**src/rtl/pipe_ctrl_pkg.sv**
```systemverilog
// Shared definitions for the pipeline sequencing controller: stage indices,
// request priority encoding and default counter width.
package pipe_ctrl_pkg;

    localparam int unsigned STG_FETCH = 0;
    localparam int unsigned CNT_W_DEF = 16;

    typedef enum logic [1:0] {
        ReqNone,
        ReqStall,
        ReqFlush
    } req_e;

    // Flush outranks stall; a stall seen together with a flush is dropped.
    function automatic req_e req_decode(input logic s, input logic f);
        if (f) begin
            return ReqFlush;
        end else if (s) begin
            return ReqStall;
        end
        return ReqNone;
    endfunction

endpackage

```
**src/rtl/pipe_done_acc.sv**
```systemverilog
// Per-stage completion accumulator; all_done is high once every stage that
// was started has reported done (either earlier or in this cycle).
module pipe_done_acc #(
    parameter int unsigned WIDTH = 3
) (
    input  logic             clk,
    input  logic             rst,
    input  logic [WIDTH-1:0] stage_done,
    input  logic             advance,
    input  logic [WIDTH-1:0] next_valid,
    output logic             all_done
);

    logic [WIDTH-1:0] done_acc_q;

    // Stages without a live op count as done from the start.
    always_ff @(posedge clk) begin
        if (rst) begin
            done_acc_q <= '1;
        end else if (advance) begin
            done_acc_q <= ~next_valid;
        end else begin
            done_acc_q <= done_acc_q | stage_done;
        end
    end

    assign all_done = &(done_acc_q | stage_done);

endmodule

```
**src/rtl/pipe_ctrl.sv**
```systemverilog
// N-stage lock-step pipeline controller: advances when every live stage is
// done, with latched stall/flush requests, halt-drain and a stall counter.
module pipe_ctrl
    import pipe_ctrl_pkg::*;
#(
    parameter int unsigned NSTAGE   = 3,
    parameter int unsigned STALL_AT = NSTAGE - 1,
    parameter int unsigned CNT_W    = CNT_W_DEF
) (
    input  logic              clk,
    input  logic              rst,
    input  logic [NSTAGE-1:0] stage_done,
    input  logic              stall_req,
    input  logic              flush,
    input  logic              halt,
    output logic [NSTAGE-1:0] stage_enable,
    output logic [NSTAGE-1:0] stage_valid,
    output logic              advance,
    output logic              idle,
    output logic [CNT_W-1:0]  stall_cnt
);

    logic [NSTAGE-1:0] valid_q;
    logic [NSTAGE-1:0] next_valid;
    logic [NSTAGE-1:0] shifted;
    logic              stall_pend_q;
    logic              flush_pend_q;
    logic [CNT_W-1:0]  cnt_q;
    logic              all_done;
    req_e              req;

    pipe_done_acc #(
        .WIDTH (NSTAGE)
    ) u_done_acc (
        .clk        (clk),
        .rst        (rst),
        .stage_done (stage_done),
        .advance    (advance),
        .next_valid (next_valid),
        .all_done   (all_done)
    );

    assign advance = all_done & ~rst;
    assign req     = req_decode(stall_req | stall_pend_q, flush | flush_pend_q);
    assign shifted = {valid_q[NSTAGE-2:0], ~halt};

    always_comb begin
        next_valid = '0;
        unique case (req)
            ReqFlush: next_valid[STG_FETCH] = ~halt;
            // Stages below the bubble re-issue in place; older stages move on.
            ReqStall: begin
                for (int unsigned i = 0; i < NSTAGE; i++) begin
                    if (i < STALL_AT) begin
                        next_valid[i] = valid_q[i];
                    end else if (i > STALL_AT) begin
                        next_valid[i] = shifted[i];
                    end
                end
            end
            default: next_valid = shifted;
        endcase
    end

    always_ff @(posedge clk) begin
        if (rst) begin
            valid_q      <= '0;
            stall_pend_q <= 1'b0;
            flush_pend_q <= 1'b0;
            cnt_q        <= '0;
        end else if (advance) begin
            valid_q      <= next_valid;
            stall_pend_q <= 1'b0;
            flush_pend_q <= 1'b0;
            if (req == ReqStall && cnt_q != '1) begin
                cnt_q <= cnt_q + CNT_W'(1);
            end
        end else begin
            stall_pend_q <= stall_pend_q | stall_req;
            flush_pend_q <= flush_pend_q | flush;
        end
    end

    assign stage_enable = advance ? next_valid : '0;
    assign stage_valid  = rst ? '0 : valid_q;
    assign stall_cnt    = rst ? '0 : cnt_q;
    assign idle         = ~|valid_q & all_done;

endmodule

```
**config.mk**
```make
export PLATFORM = ihp-sg13g2
export DESIGN_NAME = pipe_ctrl
export DESIGN_NICKNAME = d
export VERILOG_FILES = /design/src/rtl/pipe_ctrl_pkg.sv /design/src/rtl/pipe_done_acc.sv /design/src/rtl/pipe_ctrl.sv
export SDC_FILE = /design/constraint.sdc
export NUM_CORES = 1
export LEC_CHECK = 0
export BUFFER_PORTS_ARGS = -buffer_cell sg13g2_buf_2
export CAP_MARGIN = 15
export CELL_PAD_IN_SITES_DETAIL_PLACEMENT = 1
export CELL_PAD_IN_SITES_GLOBAL_PLACEMENT = 1
export CORE_MARGIN = 35
export CORE_UTILIZATION = 46
export CTS_CLUSTER_SIZE = 4
export DETAILED_ROUTE_END_ITERATION = 10
export GPL_TIMING_DRIVEN = 0
export PLACE_DENSITY_LB_ADDON = 0.1
export SLEW_MARGIN = 20
export SYNTH_ARGS = -nofsm -noshare
export SYNTH_HDL_FRONTEND = slang
export SYNTH_SLANG_ARGS = --single-unit
```
**constraint.sdc**
```tcl
create_clock -name clk -period 2.75 [get_ports clk]
set_input_delay 0.1375 -clock clk [delete_from_list [all_inputs] [get_ports clk]]
set_output_delay 0.1375 -clock clk [all_outputs]
set_load 0.03 [all_outputs]
```
== After elaboration in Yosys (flattened, before gate mapping) ==
Cells that the tools add are included.
Operators by class
  $add $sub $neg: 1
  multipliers: 0
  div/mod/pow operators: 0
  magnitude comparators: 0
  equality and inequality tests: 3
  shifts and indexed selects: 0
  multiplexer cells: 12
  bitwise gates (word level): 8
  reduce and logical (&&, ||, !) cells: 7
Operator list (count)
  adder 16 x 1 -> 16 bit, second input constant: 1
  two-way mux 16 bit: 1
  inequality test 16 bit, second input constant: 1
  two-way mux 3 bit: 3
  two-way mux 2 bit: 3
  two-way mux 1 bit: 4
  OR reduction 2 bit: 2
  inverter 3 bit: 1
  bitwise OR 3 bit: 1
  AND reduction 3 bit: 1
  OR reduction 3 bit: 1
  bitwise AND 1 bit: 2
  equality test 2 x 1 -> 1 bit, second input constant: 1
  equality test 2 bit, second input constant: 1
  inverter 1 bit: 2
  bitwise OR 1 bit: 2
  case mux 1 bit (2 select lines): 1
  AND reduction 2 bit: 1
  logical AND 1 bit: 1
  zero test 1 bit: 1
Word-level totals
  register bits after elaboration: 24
  latch bits: 0
  bits in writable memories: 0
  ROM bits: 0
  input port bits: 8
  output and inout port bits: 24
  word-level logic and storage cells: 36
  memories: 0

== Logic depth before layout (Yosys ltp) ==
Gate-level depths: netlist (run 1).
  word-level depth: 9
  depth in mapped cells: 7
  mapped depth without buffers: 6

== Modules after synthesis ==
A second synthesis (run 1) with hierarchy kept.
Unflattened totals
  cell total of the unflattened synthesis: 163
  area total of the unflattened synthesis: 2507.4 µm²
Modules (own cells, without submodules)
  pipe_ctrl: times used 1, cells each 147, area an instance 2246.2 µm², sequential area each 1028.8 µm²
  pipe_done_acc: times used 1, cells each 16, area an instance 261.2 µm², sequential area each 147.0 µm²

== Least setup slack after synthesis (run 1) ==
Ideal clock, no wire load.
  path kind: input to register
  start: in rst
  end: reg valid_q[1]
  library setup time: 0.124 ns
  arrival time: 1.196 ns
  data required time: 2.626 ns
  setup slack: 1.430 ns
  stages: 5
  buffers on the path: 2
  cells stage by stage: buf_4 > or4_1 > buf_2 > nor4_1 > a21o_1
On the way
  longest elaborated chain between the ends: 2
Ends and longest elaborated chain
  from (decl): RTL line pipe_ctrl.sv:11  | input logic rst,
  inverter 1 bit: RTL line pipe_ctrl.sv:43  | assign advance = all_done & ~rst;
  bitwise AND 1 bit: RTL line pipe_ctrl.sv:43
  to (signal assigned): RTL line pipe_ctrl.sv:72  | valid_q <= next_valid;
  to (decl): RTL line pipe_ctrl.sv:23  | logic [NSTAGE-1:0] valid_q;
Several ways; a longest one is shown, not always the timed one.
A chain may end at the register's enable or synchronous reset.

== Final worst setup path (run 1) ==
  start: reg cnt_q[0]
  end: reg cnt_q[11]
On the way
  longest elaborated chain between the ends: 3
  elaborated cells between the ends (all ways): 4
  those cells by class: add/sub: 1; eq/ne: 1; reduce/logical: 2
Ends and longest elaborated chain
  from (decl): RTL line pipe_ctrl.sv:28  | logic [CNT_W-1:0] cnt_q;
  from (signal assigned): RTL line pipe_ctrl.sv:76  | cnt_q <= cnt_q + CNT_W'(1);
  branches (longest 3 deep; another with adder 16 x 1 -> 16 bit)
Parallel ways; which one is timed is not known.

==> impl_metrics.env, run 1 <==
export IMPL_cts_tree="done"
export IMPL_grt_remaining_overflow=0
export IMPL_tightestPinTransition_ns=0.370
export IMPL_cts_hold_buffers=0
export IMPL_antenna_found_initial=0
export IMPL_critical_path_class="reg2reg"
export IMPL_maxSlewHeadroom=0.852
export IMPL_fin_crit_ns=1.51
export IMPL_drive_gt1_frac=0.200
export IMPL_min_from="stage_done[1]"
export IMPL_num_io_pins=32
export IMPL_coreArea_um2=4870
export IMPL_outcome="complete, no violations"
export IMPL_reg2reg_slack_ns=1.24
export IMPL_num_rows=18
export IMPL_track_usage=0.0363
export IMPL_startpoint="cnt_q[0]"
export IMPL_die_area_um2=20100
export IMPL_end_kind="flop"
export IMPL_power_density_nw_per_um2=230
export IMPL_antenna_cells=0
export IMPL_grt_pass1_vias=1199
export IMPL_drt_total_wl_um=5360
export IMPL_clk_latency_ns=0.20
export IMPL_setup_viol=0
export IMPL_r2r_start="cnt_q[0]"
export IMPL_cp_start_kind="flop"
export IMPL_netlist_area_um2=2360
export IMPL_layout_commonest_cell="buf_2"
export IMPL_setup_ws_ns=1.24
export IMPL_finalCritPeriodShare=0.550
export IMPL_wl_metal2_um=2970
export IMPL_cts_sinks=24
export IMPL_yosysWarnings=1
export IMPL_globalplace_congestion=0.495
export IMPL_cts_buffer_depth=2
export IMPL_dr_wl_metal3_um=2340
export IMPL_cts_buffers=5
export IMPL_dr_pass1_iters=4
export IMPL_irDropWorstVdd_mv=1.26
export IMPL_clock_skew_ns=0.00474
export IMPL_rsz0062_at_grt="false"
export IMPL_grt_max_degree=9
export IMPL_drv_fanout=0
export IMPL_p_leak_uw=0.110
export IMPL_cts_htree_levels=2
export IMPL_drcViolationCount=0
export IMPL_root_buffer="buf_4"
export IMPL_max_freq_mhz=661
export IMPL_io_buffers=30
export IMPL_area_growth_pct=22.6
export IMPL_fin_util=0.595
export IMPL_worstPathRequired_ns=2.83
export IMPL_die_h_um=142
export IMPL_wl_metal4_um=43
export IMPL_hpwl_um=4410
export IMPL_hp_class="in2reg"
export IMPL_synth_main_ff_cell="dfrbpq_1"
export IMPL_layout_nets=215
export IMPL_cts_resized=0
export IMPL_finalSetupTns_ns=0
export IMPL_grt_pass1_wl_um=7930
export IMPL_die_w_um=142
export IMPL_hold_viol=0
export IMPL_crit_arrival_ns=1.59
export IMPL_via_count=1145
export IMPL_drt_initial_drc_count=95
export IMPL_yosysUniqueCellTypes=28
export IMPL_final_cell_mix="buf_2 (31), dfrbpq_1 (24), tiehi (24)"
export IMPL_path_clk_slew_ns=0.05
export IMPL_final_max_slew_viol_count=0
export IMPL_cts_setup_buffers=0
export IMPL_antenna_left=0
export IMPL_well_tap_count=0
export IMPL_viasPerCell=5.59
export IMPL_synth_seq_area_share=0.498
export IMPL_wire_per_inst_um=26.1
export IMPL_top_layer="Metal4"
export IMPL_cp_max_fo=6
export IMPL_initial_core_util=0.485
export IMPL_syn_inst=144
export IMPL_ys_seq_elements=24
export IMPL_avgSynthCellArea_um2=16.4
export IMPL_pre_cts_ws_ns=1.22
export IMPL_max_cap_violations=0
final cells by class:
| cell class | instances | area, um2 |
|---|---|---|
| Fill cell | 357 | 1970 |
| Sequential cell | 24 | 1180 |
| Multi-Input combinational cell | 105 | 1080 |
| Timing Repair Buffer | 33 | 294 |
| Tie cell | 24 | 174 |
| Clock buffer | 5 | 72.6 |
| Inverter | 9 | 50.8 |
| Buffer | 5 | 45.4 |
power by group:
part	internal, uW	switching [uW]
registers	474	3.00
clock network	67.1	75.3
logic	16.2	31.5
total	557	110
logic make-up (layout without fill, tap and decap cells):
| family | after synthesis | after routing | synth area share |
|---|---|---|---|
| compound gates | 17 | 17 | 0.0714 |
| xor+xnor | 2 | 2 | 0.0123 |
| buf+inv | 14 | 52 | 0.0407 |
| flops | 24 | 24 | 0.498 |
| mux | 7 | 7 | 0.0538 |
| other cells | 1 | 24 | 0.00307 |
| simple gates | 79 | 79 | 0.321 |
Yosys cell counts (4+ instances only):
cell	instances	area (um2)
nand2_1	4	29.0
a21o_1	4	50.8
nor2b_1	17	154
o21ai_1	4	36.3
inv_1	8	43.5
nor2_1	22	160
nor3_1	5	45.4
nor4_1	4	43.5
nand4_1	8	87.1
a21oi_1	9	81.6
dfrbpq_1	24	1180
mux2_1	7	127
layer usage:
layer	global-route usage	vias to the layer above
Metal1	-	617
Metal2	0.0919	522
Metal3	0.0570	6
Metal4	0	0
Metal5	0	-
stage by stage:
stage / total power, uW / cell area, um2 / std cells / hold slack (ns)
2_1_floorplan: 513 / 2530 / 167 / 0.295
3_3_place_gp: 528 / 2800 / 197 / 0.311
3_5_place_dp: 530 / 2820 / 200 / 0.322
4_1_cts: 671 / 2900 / 205 / 0.173
5_1_grt: 686 / 2900 / 205 / 0.187
6_report: 667 / 2900 / 205 / 0.179
worst max-delay path: stages, from the launching register on:
cell and delay, ns:
dfrbpq_1 0.24, nand4_1 0.33, nor3_2 0.14, nand4_1 0.36, nor3_2 0.14, mux2_1 0.19
flip-flops by register name, summed over array words and instances (netlist names):
| register | flops |
|---|---|
| valid_q | 3 |
| flush_pend_q | 1 |
| stall_pend_q | 1 |
| cnt_q | 16 |
| u_done_acc.done_acc_q | 3 |
worst paths after layout:
kind                                                 end  cells past startpoint
worst max-delay path                           cnt_q[11]                      5
worst max register to register                 cnt_q[11]                      5
worst min register to register                valid_q[2]                      1
worst min-delay path            u_done_acc.done_acc_q[1]                      3
(Power assumes the default switching activity.)
==> run 2, diff against run 1 <==
--- a/config.mk
+++ b/config.mk
@@ -5,12 +5,13 @@
 export SDC_FILE = /design/constraint.sdc
 export NUM_CORES = 1
 export LEC_CHECK = 0
+export ABC_AREA = 1
 export BUFFER_PORTS_ARGS = -buffer_cell sg13g2_buf_2
 export CAP_MARGIN = 15
 export CELL_PAD_IN_SITES_DETAIL_PLACEMENT = 1
 export CELL_PAD_IN_SITES_GLOBAL_PLACEMENT = 1
 export CORE_MARGIN = 35
-export CORE_UTILIZATION = 46
+export CORE_UTILIZATION = 42
 export CTS_CLUSTER_SIZE = 4
 export DETAILED_ROUTE_END_ITERATION = 10
 export GPL_TIMING_DRIVEN = 0
==> constraint.sdc (replaced) <==
create_clock -name clk -period 1.57 [get_ports clk]
set_input_delay 0.0785 -clock clk [delete_from_list [all_inputs] [get_ports clk]]
set_output_delay 0.0785 -clock clk [all_outputs]
set_load 0.03 [all_outputs]
==> run 2 against run 1 <==
  * Utilization is 5.0 points higher
  * Clock-buffer cell count stayed put
  * Largest power group unchanged
  * The flow now finishes with violations (setup timing)
  * Global-route usage is 1.1 points higher
  * First-iteration DRC count is 17% lower
  * Highest routed layer unchanged
  * Largest cell class is now multi-input gates
==> impl_metrics.env, run 2 <==
export IMPL_outcome="finished, violations left"
export IMPL_violations="setup timing"
export IMPL_p_leak_uw=0.105
export IMPL_globalplace_congestion=0.499
export IMPL_crit_arrival_ns=1.83
export IMPL_cts_buffers=5
export IMPL_grt_max_degree=9
export IMPL_netlist_area_um2=2490
export IMPL_fin_crit_ns=1.75
export IMPL_well_tap_count=0
export IMPL_drcViolationCount=0
export IMPL_yosys_cell_count_top_type="nor2_1"
export IMPL_wire_per_inst_um=28.2
export IMPL_rsz0062_at_grt="true"
export IMPL_yosysWarnings=1
export IMPL_viasPerCell=5.44
export IMPL_cp_start_kind="flop"
export IMPL_min_from="stall_req"
export IMPL_startpoint="cnt_q[0]"
export IMPL_cts_sinks=24
export IMPL_drt_initial_drc_count=79
export IMPL_num_io_pins=32
export IMPL_num_rows=19
export IMPL_wl_metal4_um=372
export IMPL_die_w_um=147
export IMPL_setup_viol=14
export IMPL_initial_core_util=0.451
export IMPL_max_freq_mhz=572
export IMPL_drv_fanout=0
export IMPL_wl_metal2_um=4420
export IMPL_antenna_cells=0
export IMPL_cts_tree="done"
export IMPL_antenna_left=0
export IMPL_p_switching_uw=228
export IMPL_cts_htree_levels=2
export IMPL_irDropWorstVdd_mv=3.71
export IMPL_synthTopCellsByArea="dfrbpq_1 (47%), nor2_1 (8.7%), nand2_1 (7.3%), inv_1 (5.5%), a21oi_1 (5.1%)"
export IMPL_pre_cts_ws_ns=-0.429
export IMPL_synth_top_area_share=0.472
export IMPL_ys_seq_elements=24
export IMPL_clk_latency_ns=0.20
export IMPL_hp_class="in2reg"
export IMPL_area_growth_pct=43.0
export IMPL_path_clk_slew_ns=0.05
export IMPL_cts_buffer_depth=2
export IMPL_layout_commonest_cell="buf_1"
export IMPL_tightestPinTransition_ns=0.264
export IMPL_worstPathRequired_ns=1.65
export IMPL_reg2reg_slack_ns=-0.18
export IMPL_avgSynthCellArea_um2=13.9
export IMPL_max_cap_violations=0
export IMPL_switching_share=0.188
export IMPL_maxSlewHeadroom=0.895
export IMPL_largest_register="cnt_q"
export IMPL_dpl_instance_area_um2=2960
export IMPL_power_frac_comb=0.091
export IMPL_finalCritPeriodShare=1.11
export IMPL_clock_power_share=0.220
export IMPL_hpwl_um=5100
export IMPL_yosysUniqueCellTypes=24
export IMPL_final_max_slew_viol_count=0
export IMPL_dr_pass1_iters=4
export IMPL_synth_top_cell_by_area="dfrbpq_1"
export IMPL_coreArea_um2=5520
export IMPL_synth_common_cells="nor2_1 (30), inv_1 (25), nand2_1 (25)"
export IMPL_synth_main_ff_cell="dfrbpq_1"
export IMPL_p_seq_frac=0.689
export IMPL_root_buffer="buf_4"
export IMPL_setup_ws_ns=-0.178
export IMPL_final_cell_count_no_fill=282
export IMPL_synth_seq_area_share=0.472
export IMPL_cp_max_fo=8
export IMPL_layout_nets=292
export IMPL_top_regs="cnt_q (16), u_done_acc.done_acc_q (3), valid_q (3)"
export IMPL_power_internal_uw=984
export IMPL_design_area_um2=3560
export IMPL_r2r_start="cnt_q[0]"
export IMPL_fin_util=0.645
export IMPL_dr_wl_metal3_um=3160
export IMPL_io_buffers=30
export IMPL_syn_inst=179
export IMPL_die_area_um2=21600
export IMPL_largest_reg_flops=16
export IMPL_power_density_nw_per_um2=340
export IMPL_hold_viol=0
export IMPL_grt_pass1_wl_um=11300
export IMPL_drt_total_wl_um=7950
export IMPL_drive_gt1_frac=0.323
export IMPL_final_cell_mix="buf_1 (43), buf_2 (32), nor2_1 (26)"
export IMPL_clock_skew_ns=0.00536
export IMPL_grt_remaining_overflow=0
export IMPL_grt_pass1_vias=1589
export IMPL_die_h_um=147
export IMPL_placed_cells=237
export IMPL_track_usage=0.0469
export IMPL_antenna_found_initial=0
export IMPL_end_kind="flop"
export IMPL_critical_path_class="reg2reg"
export IMPL_via_count=1535
export IMPL_cts_hold_buffers=0
## run 2: layout make-up
| type | count | area (um2) |
|---|---|---|
| Tie cell | 24 | 174 |
| Fill cell | 409 | 1960 |
| Buffer | 6 | 90.7 |
| Sequential cell | 24 | 1180 |
| Clock buffer | 5 | 72.6 |
| Timing Repair Buffer | 75 | 688 |
| Multi-Input combinational cell | 122 | 1200 |
| Inverter | 26 | 151 |
## run 2: worst max-delay path, cell delays in order, from the launching register on
cell,delay [ns]
dfrbpq_2,0.20
nand2_2,0.07
nor3_2,0.12
nand4_1,0.18
nor3_2,0.13
nand4_1,0.18
nor3_2,0.15
nand3_1,0.14
buf_4,0.12
buf_8,0.08
nand2_2,0.10
nand2_2,0.09
nand2_2,0.04
nor2_2,0.04
## run 2: routing by layer
layer | share of wire | track usage
Metal3 | 0.40 | 0.0687
Metal2 | 0.56 | 0.123
Metal5 | 0 | 0
Metal4 | 0.047 | 0.00142
## run 2: cell families after synthesis
logic type	Yosys count	synth area share
AO/OA/AOI/OAI	21	0.0772
XOR/XNOR	4	0.0233
buffers and inverters	32	0.0940
flip-flops	24	0.472
other	1	0.00292
AND/OR/NAND/NOR	97	0.330
## run 2: repair_timing
action,4_1_cts,5_1_grt
pin swaps,12,17
endpoints found under the setup margin,15,17
gates resized for setup,20,27
setup buffers,36,15
## run 2: final timing paths
path | to | cells past startpoint
worst max-delay path | cnt_q[2] | 13
worst max register to register | cnt_q[2] | 13
worst min-delay path | stall_pend_q | 3
worst min register to register | stall_pend_q | 2
## run 2: per-stage QoR
| step | hold WS, ns | total power [uW] | setup TNS, ns |
|---|---|---|---|
| final | 0.0830 | 1210 | -2.04 |
| after global routing | 0.0947 | 1240 | -4.02 |
| after CTS | 0.0799 | 1190 | -1.82 |
| after detailed placement | 0.288 | 935 | -4.24 |
| after global placement | 0.272 | 928 | -1.55 |
| after floorplan | 0.198 | 901 | 0 |
## run 2: power groups by stage
stage / Combinational [uW] / Sequential (uW) / Clock (uW)
floorplan: 56.6 / 844 / 0
global placement: 83.3 / 845 / 0
detailed placement: 89.5 / 846 / 0
CTS: 92.6 / 835 / 262
global route: 121 / 835 / 288
finish: 110 / 836 / 266
==> run 3, diff against run 2 <==
--- a/config.mk
+++ b/config.mk
@@ -10,7 +10,6 @@
 export CAP_MARGIN = 15
 export CELL_PAD_IN_SITES_DETAIL_PLACEMENT = 1
 export CELL_PAD_IN_SITES_GLOBAL_PLACEMENT = 1
-export CORE_MARGIN = 35
 export CORE_UTILIZATION = 42
 export CTS_CLUSTER_SIZE = 4
 export DETAILED_ROUTE_END_ITERATION = 10
==> run 3 against run 2 <==
  * The run still ends with setup timing unresolved
  * Die area shrank 42%
  * Maximum frequency up 4.4%
  * Clock skew decreased by 0.0013 ns
  * Combinational power decreased by 8%
  * Design area decreased by 3.0%
  * Global-route usage is 3.0 points higher
  * Critical endpoint is now cnt_q[0]
  * Largest power group unchanged
==> impl_metrics.env, run 3 (synthesized netlist as in run 2, its figures left out) <==
export IMPL_outcome="finished, violations left"
export IMPL_violations="setup timing"
export IMPL_power_uw=1180
export IMPL_grt_remaining_overflow=0
export IMPL_hp_class="in2reg"
export IMPL_rsz0062_at_grt="true"
export IMPL_p_leak_uw=0.108
export IMPL_max_freq_mhz=597
export IMPL_num_rows=19
export IMPL_largest_register="cnt_q"
export IMPL_setup_viol=13
export IMPL_cts_htree_levels=2
export IMPL_hpwl_um=4470
export IMPL_die_w_um=112
export IMPL_switching_share=0.174
export IMPL_clock_skew_ns=0.00405
export IMPL_wl_metal4_um=211
export IMPL_wire_per_inst_um=24.0
export IMPL_max_cap_violations=0
export IMPL_p_switching_uw=206
export IMPL_root_buffer="buf_4"
export IMPL_antenna_found_initial=0
export IMPL_io_buffers=30
export IMPL_clock_power_share=0.210
export IMPL_drcViolationCount=0
export IMPL_finalCritPeriodShare=1.07
export IMPL_grt_max_degree=9
export IMPL_power_internal_uw=979
export IMPL_min_from="stall_req"
export IMPL_cts_tree="done"
export IMPL_top_regs="cnt_q (16), u_done_acc.done_acc_q (3), valid_q (3)"
export IMPL_num_io_pins=32
export IMPL_viasPerCell=5.27
export IMPL_path_buf_inv=4
export IMPL_path_clk_slew_ns=0.05
export IMPL_irDropWorstVdd_mv=2.33
export IMPL_drt_initial_drc_count=81
export IMPL_cts_buffers=5
export IMPL_drt_total_wl_um=6700
export IMPL_drv_fanout=0
export IMPL_cp_max_fo=8
export IMPL_worstPathRequired_ns=1.64
export IMPL_worst_path_most_repeated_cell="nor3_2"
export IMPL_critical_path_max_stage_delay_ns=0.20
export IMPL_cp_start_kind="flop"
export IMPL_crit_arrival_ns=1.75
export IMPL_dr_pass1_iters=4
export IMPL_layout_commonest_cell="buf_1"
export IMPL_tightestPinTransition_ns=0.257
export IMPL_rr_worst_depth=13
export IMPL_final_cell_mix="buf_1 (41), buf_2 (33), nor2_1 (29)"
export IMPL_cts_hold_buffers=0
export IMPL_largest_reg_flops=16
export IMPL_layout_nets=289
export IMPL_hold_viol=0
export IMPL_setup_ws_ns=-0.105
export IMPL_track_usage=0.0765
export IMPL_antenna_cells=0
export IMPL_crit_chain="nand2_2, nor3_2, nand4_1, buf_2, nor3_2, nand4_1, nor3_2, nand3_1, buf_4, buf_8, nand2_2, buf_1, a21oi_2"
export IMPL_globalplace_congestion=0.472
export IMPL_cts_buffer_depth=2
export IMPL_cts_sinks=24
export IMPL_via_count=1471
export IMPL_initial_core_util=0.454
export IMPL_startpoint="cnt_q[1]"
export IMPL_power_density_nw_per_um2=343
export IMPL_clk_latency_ns=0.19
export IMPL_grt_pass1_wl_um=10500
export IMPL_end_kind="flop"
export IMPL_cpMaxStageDelayCell="dfrbpq_2"
export IMPL_grt_pass1_vias=1590
export IMPL_critical_path_class="reg2reg"
export IMPL_design_area_um2=3450
export IMPL_drive_gt1_frac=0.269
export IMPL_fill_cells=416
export IMPL_wl_metal2_um=3900
export IMPL_area_growth_pct=38.7
export IMPL_p_seq_frac=0.705
export IMPL_cp_depth=13
export IMPL_die_area_um2=12500
export IMPL_maxSlewHeadroom=0.898
export IMPL_dpl_instance_area_um2=2960
export IMPL_fin_crit_ns=1.67
export IMPL_r2r_start="cnt_q[1]"
export IMPL_cpLargestDelayFamily="simple AND/OR/NAND/NOR gates"
export IMPL_die_h_um=112
export IMPL_antenna_left=0
export IMPL_hold_path_depth=3
export IMPL_power_frac_comb=0.085
export IMPL_dr_wl_metal3_um=2590
export IMPL_final_max_slew_viol_count=0
export IMPL_coreArea_um2=5480
export IMPL_well_tap_count=0
-- run 3: cell types whose count changed in the layout (fill, tap and decap cells not counted), sizes merged --
cell	previous run	this run
buf	86	83
-- run 3: layout make-up --
| cell class | instances | area (um2) | area share |
|---|---|---|---|
| buffer | 6 | 90.7 | 0.0263 |
| clock buffer | 5 | 72.6 | 0.0210 |
| inverter | 26 | 145 | 0.0420 |
| multi-input combinational | 122 | 1160 | 0.335 |
| sequential | 24 | 1180 | 0.342 |
| tie | 24 | 174 | 0.0504 |
| timing repair buffer | 72 | 635 | 0.184 |
-- run 3: metal layers --
layer	GRT usage	part of all wire
Metal5	0	0
Metal4	0.00652	0.031
Metal3	0.106	0.39
Metal2	0.207	0.58
-- run 3: worst reg2reg max path, stage delays in order (launching register included) --
cell      delay, ns
dfrbpq_2       0.20
nand2_2        0.06
nor3_2         0.13
nand4_1        0.10
buf_2          0.11
nor3_2         0.09
nand4_1        0.19
nor3_2         0.13
nand3_1        0.10
buf_4          0.11
buf_8          0.08
nand2_2        0.10
buf_1          0.11
a21oi_2        0.06
-- run 3: worst paths after layout --
kind | end | slack (ns)
worst max-delay path | cnt_q[0] | -0.10
worst min-delay path | stall_pend_q | 0.08
worst max register to register | cnt_q[0] | -0.10
worst min register to register | cnt_q[3] | 0.31
-- run 3: power by group through the flow --
stage | clock [uW] | combinational [uW] | sequential [uW]
after floorplan | 0 | 56.6 | 844
after global placement | 0 | 81.6 | 845
after detailed placement | 0 | 88.8 | 845
after CTS | 256 | 91.7 | 834
after global routing | 283 | 111 | 834
final | 248 | 101 | 835
-- run 3: metrics by stage --
| step | util | instances | hold WS, ns | setup TNS, ns | setup slack [ns] |
|---|---|---|---|---|---|
| final | 0.630 | 279 | 0.0802 | -0.889 | -0.105 |
| after global routing | 0.630 | 279 | 0.0819 | -3.28 | -0.261 |
| after CTS | 0.615 | 277 | 0.0761 | -1.55 | -0.139 |
| after detailed placement | 0.541 | 237 | 0.285 | -4.37 | -0.447 |
| after global placement | 0.534 | 232 | 0.271 | -1.86 | -0.165 |
| after floorplan | - | 202 | 0.198 | 0 | 0.106 |
-- run 3: timing repair --
item / in CTS / in global routing
resized for setup: 11 / 16
pin swaps: 14 / 9
setup buffers: 39 / 8
endpoints found under the setup margin: 16 / 17
